--- src/rtl/sr_seq_pkg.sv ---
// Shared types and parameter defaults for the SR latch command sequencer.
package sr_seq_pkg;

    typedef enum logic [2:0] {
        IDLE  = 3'd0,
        SETUP = 3'd1,
        PULSE = 3'd2,
        HOLD  = 3'd3,
        CHECK = 3'd4
    } state_t;

    typedef enum logic {
        CMD_SET = 1'b0,
        CMD_CLR = 1'b1
    } cmd_t;

    localparam int unsigned DEB_CYCLES_DEF   = 4;
    localparam int unsigned PULSE_CYCLES_DEF = 2;

endpackage

--- src/rtl/sr_debounce.sv ---
// Request conditioning: 2-flop synchronizer, stable-count debouncer and a
// one-cycle pulse on each debounced rising edge.
module sr_debounce
    import sr_seq_pkg::*;
#(
    parameter int unsigned DEB_CYCLES = DEB_CYCLES_DEF
) (
    input  logic clk,
    input  logic rst_n,
    input  logic req,
    output logic rise
);

    localparam int unsigned CW = $clog2(DEB_CYCLES + 1);

    logic [1:0]    sync;
    logic          level;
    logic          level_d;
    logic [CW-1:0] cnt;

    // The level flips on the DEB_CYCLES-th consecutive disagreeing sample.
    always_ff @(posedge clk or negedge rst_n) begin
        if (!rst_n) begin
            sync    <= '0;
            level   <= 1'b0;
            level_d <= 1'b0;
            cnt     <= '0;
        end else begin
            sync    <= {sync[0], req};
            level_d <= level;
            if (sync[1] == level) begin
                cnt <= '0;
            end else if (cnt == CW'(DEB_CYCLES - 1)) begin
                level <= ~level;
                cnt   <= '0;
            end else begin
                cnt <= cnt + CW'(1);
            end
        end
    end

    assign rise = level & ~level_d;

endmodule

--- src/rtl/sr_cmd_sequencer.sv ---
// Drives a gated SR latch from debounced set/clear buttons with a
// setup/pulse/hold sequence, then verifies the latch output.
module sr_cmd_sequencer
    import sr_seq_pkg::*;
#(
    parameter int unsigned DEB_CYCLES   = DEB_CYCLES_DEF,
    parameter int unsigned PULSE_CYCLES = PULSE_CYCLES_DEF,
    parameter bit          SET_PRIORITY = 1'b1
) (
    input  logic clk,
    input  logic rst_n,
    input  logic set_req,
    input  logic clr_req,
    input  logic q,
    output logic s,
    output logic r,
    output logic c,
    output logic busy,
    output logic err
);

    localparam int unsigned PCW = $clog2(PULSE_CYCLES + 1);

    logic           set_rise;
    logic           clr_rise;
    state_t         state, state_next;
    cmd_t           cmd, cmd_next;
    logic [PCW-1:0] pcnt, pcnt_next;
    logic           drive_next;

    sr_debounce #(.DEB_CYCLES(DEB_CYCLES)) u_set_deb (
        .clk   (clk),
        .rst_n (rst_n),
        .req   (set_req),
        .rise  (set_rise)
    );

    sr_debounce #(.DEB_CYCLES(DEB_CYCLES)) u_clr_deb (
        .clk   (clk),
        .rst_n (rst_n),
        .req   (clr_req),
        .rise  (clr_rise)
    );

    always_comb begin
        state_next = state;
        cmd_next   = cmd;
        pcnt_next  = pcnt;
        case (state)
            IDLE: begin
                if (set_rise || clr_rise) begin
                    state_next = SETUP;
                    cmd_next   = (set_rise && (SET_PRIORITY || !clr_rise)) ? CMD_SET : CMD_CLR;
                end
            end
            SETUP: begin
                state_next = PULSE;
                pcnt_next  = PCW'(PULSE_CYCLES - 1);
            end
            PULSE: begin
                if (pcnt == '0) state_next = HOLD;
                else            pcnt_next  = pcnt - PCW'(1);
            end
            HOLD:    state_next = CHECK;
            CHECK:   state_next = IDLE;
            default: state_next = IDLE;
        endcase
    end

    assign drive_next = (state_next == SETUP) || (state_next == PULSE) || (state_next == HOLD);

    // Outputs are registered from the next state so they line up with it.
    always_ff @(posedge clk or negedge rst_n) begin
        if (!rst_n) begin
            state <= IDLE;
            cmd   <= CMD_SET;
            pcnt  <= '0;
            s     <= 1'b0;
            r     <= 1'b0;
            c     <= 1'b0;
            busy  <= 1'b0;
            err   <= 1'b0;
        end else begin
            state <= state_next;
            cmd   <= cmd_next;
            pcnt  <= pcnt_next;
            s     <= drive_next && (cmd_next == CMD_SET);
            r     <= drive_next && (cmd_next == CMD_CLR);
            c     <= (state_next == PULSE);
            busy  <= (state_next != IDLE);
            err   <= (state == HOLD) && (q != (cmd == CMD_SET));
        end
    end

    a_never_sr: assert property (@(posedge clk) disable iff (!rst_n) !(s && r));
    a_c_only_pulse: assert property (@(posedge clk) disable iff (!rst_n) c |-> (state == PULSE));
    a_sr_stable_on_c: assert property (@(posedge clk) disable iff (!rst_n)
        (c || $changed(c)) |-> ($stable(s) && $stable(r)));

endmodule
--- config.mk ---
export PLATFORM = ihp-sg13g2
export DESIGN_NAME = sr_cmd_sequencer
export DESIGN_NICKNAME = d
export VERILOG_FILES = /design/src/rtl/sr_seq_pkg.sv /design/src/rtl/sr_debounce.sv /design/src/rtl/sr_cmd_sequencer.sv
export SDC_FILE = /design/constraint.sdc
export NUM_CORES = 1
export LEC_CHECK = 0
export BUFFER_PORTS_ARGS = -buffer_cell sg13g2_buf_4
export CORE_AREA = 18 18 81 84
export DETAILED_ROUTE_END_ITERATION = 7
export DIE_AREA = 0 0 99 102
export PLACE_DENSITY = 0.69
export SETUP_SLACK_MARGIN = 0.4
export SLEW_MARGIN = 15
export SYNTH_ARGS = -nofsm -noshare
export SYNTH_HDL_FRONTEND = slang
export SYNTH_SLANG_ARGS = --single-unit
--- constraint.sdc ---
create_clock -name clk -period 0.8 [get_ports clk]
set_clock_uncertainty 0.05 [all_clocks]
set_input_delay 0.08 -clock clk [delete_from_list [all_inputs] [get_ports clk]]
set_output_delay 0.08 -clock clk [all_outputs]
set_load 0.01 [all_outputs]
==> flow_summary.html, run 1 <==
<table>
<tr><th>Metric</th><th>Value</th></tr>
<tr><th colspan="2">STA</th></tr>
<tr><td>Period Utilization, post-route</td><td>94.5%</td></tr>
<tr><td>Count of final max-slew check failures</td><td>0</td></tr>
<tr><td>Worst hold-check slack</td><td>-92.7 ps</td></tr>
<tr><td>Pins over their fanout limit</td><td>0</td></tr>
<tr><td>Final setup violating endpoints</td><td>0</td></tr>
<tr><td>Relative slew margins</td><td>94.4%</td></tr>
<tr><td>Transition time of the tightest slew-check pin</td><td>139 ps</td></tr>
<tr><td>Period minus WS final</td><td>756 ps</td></tr>
<tr><td>Top achievable clock speed</td><td>1.32 GHz</td></tr>
<tr><td>Unrepaired setup endpoints after global routing</td><td>yes</td></tr>
<tr><td>Number of failing hold endpoints at the final stage</td><td>2</td></tr>
<tr><th colspan="2">Status</th></tr>
<tr><td>Status</td><td>complete, but fails checks</td></tr>
<tr><td>Failing checks</td><td>negative hold slack</td></tr>
<tr><th colspan="2">Floorplan</th></tr>
<tr><td>Initial Util</td><td>44.3%</td></tr>
<tr><td>Die outline height</td><td>102 um</td></tr>
<tr><td>Top Ports</td><td>10</td></tr>
<tr><td>Die Outline Area</td><td>10100 um^2</td></tr>
<tr><td>Width of the die</td><td>99 um</td></tr>
<tr><td>Std-Cell Rows</td><td>17</td></tr>
<tr><td># Taps</td><td>0</td></tr>
<tr><td>Placeable core area</td><td>4010 um^2</td></tr>
<tr><th colspan="2">Min path</th></tr>
<tr><td>Hold Path Origin</td><td>clr_req</td></tr>
<tr><td>HP Class</td><td>in -&gt; reg</td></tr>
<tr><th colspan="2">Synth</th></tr>
<tr><td>Average size of a mapped cell</td><td>22.0 um^2</td></tr>
<tr><td>Number of distinct library cells after synthesis</td><td>19</td></tr>
<tr><td>Cell type contributing the most total cell area after synthesis</td><td>sg13g2_dfrbpq_1</td></tr>
<tr><td>Register area share after synthesis</td><td>68.9%</td></tr>
<tr><td>Number of instances in the synthesized netlist</td><td>81</td></tr>
<tr><td>Synthesized netlist net count</td><td>86</td></tr>
<tr><td>Synthesized cell area</td><td>1780 um^2</td></tr>
<tr><td>Number of warnings printed during yosys synthesis</td><td>1</td></tr>
<tr><td>Number of storage elements in the synthesis netlist</td><td>25</td></tr>
<tr><td>Top cells by area, synth</td><td>sg13g2_dfrbpq_1 (69%), sg13g2_a21oi_1 (4.6%), sg13g2_nor2_1 (4.1%)</td></tr>
<tr><td>Top cell type's share of synthesized area</td><td>68.9%</td></tr>
<tr><th colspan="2">Setup path</th></tr>
<tr><td>Worst setup path startpoint</td><td>state[1]</td></tr>
<tr><td>Setup Crit Path Kind</td><td>reg -&gt; reg</td></tr>
<tr><td>Startpoint of the most critical register-to-register path</td><td>state[1]</td></tr>
<tr><td>Critical path arrival</td><td>790 ps</td></tr>
<tr><td>Required time of the critical path</td><td>840 ps</td></tr>
<tr><td>Kind of capture point of the worst setup path</td><td>register</td></tr>
<tr><td>Critical Path Start Type</td><td>register</td></tr>
<tr><td>Worst-path fanout max</td><td>7</td></tr>
<tr><th colspan="2">Finish</th></tr>
<tr><td>Post-Route Utilization</td><td>57.4%</td></tr>
<tr><td>Final non-filler cell area</td><td>2300 um^2</td></tr>
<tr><td>Share of final-layout standard cells stronger than drive strength 1</td><td>38.2%</td></tr>
<tr><td>Antenna cell count</td><td>0</td></tr>
<tr><td>Commonest non-fill, non-tap cell in the layout</td><td>sg13g2_buf_1</td></tr>
<tr><td>Filler cell count in the final layout</td><td>202</td></tr>
<tr><td>Commonest non-fill, non-tap cells in the layout</td><td>sg13g2_buf_1 (19), sg13g2_dfrbpq_1 (13), sg13g2_dfrbpq_2 (12)</td></tr>
<tr><td>Area overhead of the layout relative to synthesis</td><td>29.4%</td></tr>
<tr><td>Final #Nets</td><td>127</td></tr>
<tr><th colspan="2">Global route</th></tr>
<tr><td>Vias in the first global route</td><td>689</td></tr>
<tr><td>Global-route wire length before repair</td><td>3.97 mm</td></tr>
<tr><td>Maximum number of pins on one net before global-route repair</td><td>9</td></tr>
<tr><td>Global routing usage summed across all routing layers</td><td>3.79%</td></tr>
<tr><td>Antenna violations before repair</td><td>0</td></tr>
<tr><td>Total global routing overflow</td><td>0</td></tr>
<tr><th colspan="2">Run</th></tr>
<tr><td>Maximum Capacitance Violations</td><td>0</td></tr>
<tr><th colspan="2">Route</th></tr>
<tr><td>Wirelength per Cell</td><td>20.1 um</td></tr>
<tr><td>Vias</td><td>687</td></tr>
<tr><td>DR vias/cell</td><td>5.59</td></tr>
<tr><td>Total detailed-routing wirelength</td><td>2.47 mm</td></tr>
<tr><td>Number of design-rule violations left by the first detailed-router iteration</td><td>67</td></tr>
<tr><td>DR pass1 iterations</td><td>4</td></tr>
<tr><td>Remaining antenna violation count after routing</td><td>0</td></tr>
<tr><td>DRC violation count after routing</td><td>0</td></tr>
<tr><th colspan="2">Clock network</th></tr>
<tr><td>Number of CTS-inserted buffers</td><td>5</td></tr>
<tr><td>Worst-skew pair later-pin latency</td><td>200 ps</td></tr>
<tr><td>Clock Tree Buf Depth</td><td>2</td></tr>
<tr><td>Post-CTS clock slew at the launch and capture registers of the worst setup and hold paths</td><td>70 ps</td></tr>
<tr><td>TritonCTS clock tree</td><td>done</td></tr>
<tr><td>H-tree Lvls</td><td>2</td></tr>
<tr><td>Cell chosen for the clock root</td><td>sg13g2_buf_2</td></tr>
<tr><td>Clock sink count</td><td>25</td></tr>
<tr><th colspan="2">Power</th></tr>
<tr><td>IR Drop Worst-Case VDD</td><td>0.00708 V</td></tr>
<tr><td>Power density normalized to cell area</td><td>1800 nW/um^2</td></tr>
<tr><td>Leakage</td><td>0.125 uW</td></tr>
<tr><th colspan="2">Placed design</th></tr>
<tr><td>Placed standard-cell area</td><td>2000 um^2</td></tr>
<tr><td>Post-DP HPWL</td><td>1.67 mm</td></tr>
<tr><td>Port-buffer cells</td><td>9</td></tr>
<tr><td>RD Place Congestion</td><td>0.455</td></tr>
</table>
==> worst paths after layout <==
path	slack, ps	cells past startpoint	end
hold reg to reg	150	0	u_set_deb.sync[1]
setup reg to reg	40	4	pcnt[0]
min in group asynchronous	30	1	u_set_deb.sync[0]
max in group asynchronous	480	2	err
hold / removal	-90	1	u_clr_deb.sync[0]
setup / recovery	40	4	pcnt[0]
==> through the flow <==
| stage | total power, uW | cells | hold WS, ps | worst slack (ps) | setup TNS [ps] |
|---|---|---|---|---|---|
| 6_report | 4150 | 123 | -92.7 | 44.0 | 0 |
| 5_1_grt | 4380 | 123 | -136 | -9.32 | -9.38 |
| 4_1_cts | 3970 | 118 | -105 | 63.1 | 0 |
| 3_5_place_dp | 3370 | 97 | 122 | 61.1 | 0 |
| 3_3_place_gp | 3320 | 97 | 122 | 100 | 0 |
| 2_1_floorplan | 3070 | 81 | 62.2 | 113 | 0 |
==> final cells by class <==
| class | count | area (um^2) | area share, % |
|---|---|---|---|
| Clock buffer | 5 | 45.4 | 1.97 |
| Sequential cell | 25 | 1250 | 54.2 |
| Clock inverter | 3 | 16.3 | 0.710 |
| Multi-Input combinational cell | 52 | 562 | 24.4 |
| Timing Repair Buffer | 35 | 412 | 17.9 |
| Inverter | 3 | 18.1 | 0.789 |
==> report_power, final <==
part           internal [uW]  total (uW)  switching, uW
registers               2280        2490            214
clock network            137         382            245
logic                    777        1270            495
total                   3190        4150            953
==> sequential cells by signal, summed over array words and instances (netlist names), 2 cells and up <==
| signal | flops |
|---|---|
| u_set_deb.sync | 2 |
| pcnt | 2 |
| u_set_deb.cnt | 3 |
| u_clr_deb.cnt | 3 |
| u_clr_deb.sync | 2 |
| state | 3 |
==> cells by family after synthesis <==
| family | share of synthesized area, % |
|---|---|
| muxes | 2.04 |
| AOI/OAI and AO/OA | 8.37 |
| DFF | 68.9 |
| xor gates and xnor gates | 4.08 |
| and+or+nand+nor | 14.9 |
| buffers and inverters | 1.73 |
==> what timing repair did <==
item	in CTS	in global routing
setup buffers	13	5
hold endpoints to repair	2	2
endpoints found under the setup margin	24	26
pin swaps	11	7
resized for setup	8	9
==> synth_stat cells (all sizes together) <==
master and n:
dfrbpq 25, nor2 10, a21oi 9, o21ai 6, nand2 5, nor2b 5
xnor2 5, inv 3, and2 2, mux2 2, nand2b 2, nand3b 2
a21o 1, buf 1, nand3 1, nor3 1, or4 1
==> critical path: stages (launching register included) <==
cell and delay (ps):
sg13g2_dfrbpq_2 220, sg13g2_buf_1 90, sg13g2_nand2b_2 70, sg13g2_or4_1 160
sg13g2_nand3_1 40
==> metal layers <==
metal | vias up | global-route usage (%) | routed length, um
Metal5 | - | 0 | 0
Metal4 | 0 | 0 | 95
Metal3 | 22 | 5.91 | 987
Metal2 | 292 | 9.59 | 1380
Metal1 | 373 | - | -
Note: power is estimated with default switching activity, not from simulation.
==> run 2: changes to the inputs <==
Settings changed: PLACE_DENSITY 0.69 to 0.73.
==> flow_summary.html, run 2 (synthesis results as in run 1) <==
<table>
<tr><th>Metric</th><th>Value</th></tr>
<tr><th colspan="2">Finish</th></tr>
<tr><td>Final #Nets</td><td>127 (unchanged)</td></tr>
<tr><td>Antenna cell count</td><td>0 (unchanged)</td></tr>
<tr><td>Largest registers</td><td>state (3), u_clr_deb.cnt (3), u_set_deb.cnt (3)</td></tr>
<tr><td>Area overhead of the layout relative to synthesis</td><td>31.5%</td></tr>
<tr><td>Commonest non-fill, non-tap cells in the layout</td><td>sg13g2_buf_1 (18), sg13g2_dfrbpq_2 (13), sg13g2_dfrbpq_1 (12)</td></tr>
<tr><td>Final non-filler cell area</td><td>2340 um^2 (+1.7%)</td></tr>
<tr><td>Share of final-layout standard cells stronger than drive strength 1</td><td>43.1% (+4.9 points)</td></tr>
<tr><td>Commonest non-fill, non-tap cell in the layout</td><td>sg13g2_buf_1</td></tr>
<tr><td>Filler cell count in the final layout</td><td>216 (+6.9%)</td></tr>
<tr><th colspan="2">Setup path</th></tr>
<tr><td>Reg2Reg Depth</td><td>4 (unchanged)</td></tr>
<tr><td>Startpoint of the most critical register-to-register path</td><td>state[0]</td></tr>
<tr><td>Kind of capture point of the worst setup path</td><td>register</td></tr>
<tr><td>Critical path arrival</td><td>810 ps (+20 ps)</td></tr>
<tr><td>Critical Path Start Type</td><td>register</td></tr>
<tr><td>Worst-case register-to-register setup slack</td><td>10 ps (-30 ps)</td></tr>
<tr><td>Required time of the critical path</td><td>820 ps (-20 ps)</td></tr>
<tr><td>Worst setup path startpoint</td><td>state[0]</td></tr>
<tr><td>Worst-path fanout max</td><td>7 (unchanged)</td></tr>
<tr><td>Setup Crit Path Kind</td><td>reg -&gt; reg</td></tr>
<tr><td>Reg-to-reg critical path endpoint</td><td>s</td></tr>
<tr><td>Worst setup endpoint</td><td>s</td></tr>
<tr><th colspan="2">Clock network</th></tr>
<tr><td>H-tree Lvls</td><td>2 (unchanged)</td></tr>
<tr><td>TritonCTS clock tree</td><td>done</td></tr>
<tr><td>Post-CTS clock slew at the launch and capture registers of the worst setup and hold paths</td><td>70 ps (about the same)</td></tr>
<tr><td>Cell chosen for the clock root</td><td>sg13g2_buf_2</td></tr>
<tr><td>Worst-skew pair later-pin latency</td><td>200 ps (about the same)</td></tr>
<tr><td>Clock Tree Buf Depth</td><td>2 (unchanged)</td></tr>
<tr><td>Number of CTS-inserted buffers</td><td>5 (unchanged)</td></tr>
<tr><td>Clock sink count</td><td>25 (unchanged)</td></tr>
<tr><th colspan="2">STA</th></tr>
<tr><td>Final setup violating endpoints</td><td>0 (unchanged)</td></tr>
<tr><td>Setup TNS after final layout</td><td>0 ps (unchanged)</td></tr>
<tr><td>Top achievable clock speed</td><td>1.27 GHz (-3.7%)</td></tr>
<tr><td>Count of final max-slew check failures</td><td>0 (unchanged)</td></tr>
<tr><td>Period Utilization, post-route</td><td>98.2% (+3.7 points)</td></tr>
<tr><td>Pins over their fanout limit</td><td>0 (unchanged)</td></tr>
<tr><td>Period minus WS final</td><td>785 ps (+29.4 ps)</td></tr>
<tr><td>Unrepaired setup endpoints after global routing</td><td>yes</td></tr>
<tr><td>Relative slew margins</td><td>94.4% (about the same)</td></tr>
<tr><td>Transition time of the tightest slew-check pin</td><td>141 ps (+1.41 ps)</td></tr>
<tr><td>Worst setup slack after layout</td><td>14.5 ps (-29.4 ps)</td></tr>
<tr><td>Number of failing hold endpoints at the final stage</td><td>2 (unchanged)</td></tr>
<tr><td>Worst hold-check slack</td><td>-88.0 ps (+4.72 ps)</td></tr>
<tr><th colspan="2">Global route</th></tr>
<tr><td>Global-route wire length before repair</td><td>4.43 mm (+12%)</td></tr>
<tr><td>Maximum number of pins on one net before global-route repair</td><td>9 (unchanged)</td></tr>
<tr><td>Total global routing overflow</td><td>0 (unchanged)</td></tr>
<tr><td>Antenna violations before repair</td><td>0 (unchanged)</td></tr>
<tr><td>Global routing usage summed across all routing layers</td><td>4.17% (+0.39 points)</td></tr>
<tr><td>Vias in the first global route</td><td>706 (+2.5%)</td></tr>
<tr><th colspan="2">Floorplan</th></tr>
<tr><td>Die outline height</td><td>102 um (unchanged)</td></tr>
<tr><td># Taps</td><td>0 (unchanged)</td></tr>
<tr><td>Std-Cell Rows</td><td>17 (unchanged)</td></tr>
<tr><td>Placeable core area</td><td>4010 um^2 (unchanged)</td></tr>
<tr><td>Initial Util</td><td>44.3% (unchanged)</td></tr>
<tr><td>Top Ports</td><td>10 (unchanged)</td></tr>
<tr><td>Width of the die</td><td>99 um (unchanged)</td></tr>
<tr><td>Die Outline Area</td><td>10100 um^2 (unchanged)</td></tr>
<tr><th colspan="2">Power</th></tr>
<tr><td>Leakage</td><td>0.120 uW (-3.9%)</td></tr>
<tr><td>Power density normalized to cell area</td><td>1820 nW/um^2 (+0.99%)</td></tr>
<tr><td>IR Drop Worst-Case VDD</td><td>0.0168 V (+140%)</td></tr>
<tr><td>Power, Total</td><td>4260 uW (+2.7%)</td></tr>
<tr><th colspan="2">Run</th></tr>
<tr><td>Maximum Capacitance Violations</td><td>0 (unchanged)</td></tr>
<tr><th colspan="2">Route</th></tr>
<tr><td>Vias</td><td>719 (+4.7%)</td></tr>
<tr><td>Number of design-rule violations left by the first detailed-router iteration</td><td>139 (+110%)</td></tr>
<tr><td>Total detailed-routing wirelength</td><td>2.65 mm (+7.4%)</td></tr>
<tr><td>Remaining antenna violation count after routing</td><td>0 (unchanged)</td></tr>
<tr><td>DR pass1 iterations</td><td>4 (unchanged)</td></tr>
<tr><td>DRC violation count after routing</td><td>0 (unchanged)</td></tr>
<tr><td>Wirelength per Cell</td><td>21.5 um (+7.4%)</td></tr>
<tr><td>DR vias/cell</td><td>5.85 (+4.7%)</td></tr>
<tr><th colspan="2">Placed design</th></tr>
<tr><td>Worst setup slack after placement</td><td>54.3 ps (-6.77 ps)</td></tr>
<tr><td>Placed standard-cell area</td><td>1990 um^2 (-0.36%)</td></tr>
<tr><td>Post-DP HPWL</td><td>1.73 mm (+3.6%)</td></tr>
<tr><td>Port-buffer cells</td><td>9 (unchanged)</td></tr>
<tr><td>RD Place Congestion</td><td>0.453 (-0.59%)</td></tr>
<tr><th colspan="2">Min path</th></tr>
<tr><td>HP Class</td><td>in -&gt; reg</td></tr>
<tr><th colspan="2">Status</th></tr>
<tr><td>Status</td><td>complete, but fails checks</td></tr>
<tr><td>Failing checks</td><td>negative hold slack</td></tr>
</table>
==> run 2: per-stage QoR <==
stage	cells	util, %
final	123	58.3
after global routing	123	58.3
after CTS	119	55.2
after detailed placement	96	49.7
after global placement	96	49.7
after floorplan	81	-
==> run 2: per-layer routing <==
metal	part of all wire, %	wire (um)	global-route usage (%)
Metal4	7.4	196	0.235
Metal3	42	1100	6.28
Metal5	0	0	0
Metal2	51	1350	10.6
==> run 2: power breakdown <==
| part | total [uW] | internal [uW] | switching (uW) |
|---|---|---|---|
| Clock | 389 | 137 | 252 |
| Sequential | 2490 | 2280 | 214 |
| Combinational | 1380 | 828 | 549 |
==> run 2: cell type report <==
class | count | area, um^2 | share of cell area [%]
multi-input combinational | 52 | 582 | 24.9
clock buffer | 5 | 45.4 | 1.94
timing repair buffer | 35 | 428 | 18.3
clock inverter | 3 | 16.3 | 0.698
sequential | 25 | 1250 | 53.4
inverter | 3 | 18.1 | 0.776
==> run 2: worst min path at each step <==
stage                     slack (ps)     from                end  cells past startpoint
after global placement           120  set_req  u_set_deb.sync[0]                      1
final                            -90  clr_req  u_clr_deb.sync[0]                      1
after detailed placement         120  set_req  u_set_deb.sync[0]                      1
after global routing            -130  clr_req  u_clr_deb.sync[0]                      1
after CTS                       -100  clr_req  u_clr_deb.sync[0]                      1
after floorplan                   60  clr_req  u_clr_deb.sync[0]                      0
==> run 2: worst max-delay path, stage by stage, from the launching register on <==
cell and delay, ps:
sg13g2_dfrbpq_2 240, sg13g2_buf_1 100, sg13g2_nand2b_2 80, sg13g2_a21o_1 130
sg13g2_a21oi_1 70
==> run 2: timing repair <==
item                                    4_1_cts  5_1_grt
endpoints found under the setup margin       24       26
setup buffers                                15        4
endpoints found under the hold margin         2        5
pin swaps                                     8        7
resized for setup                             8       15
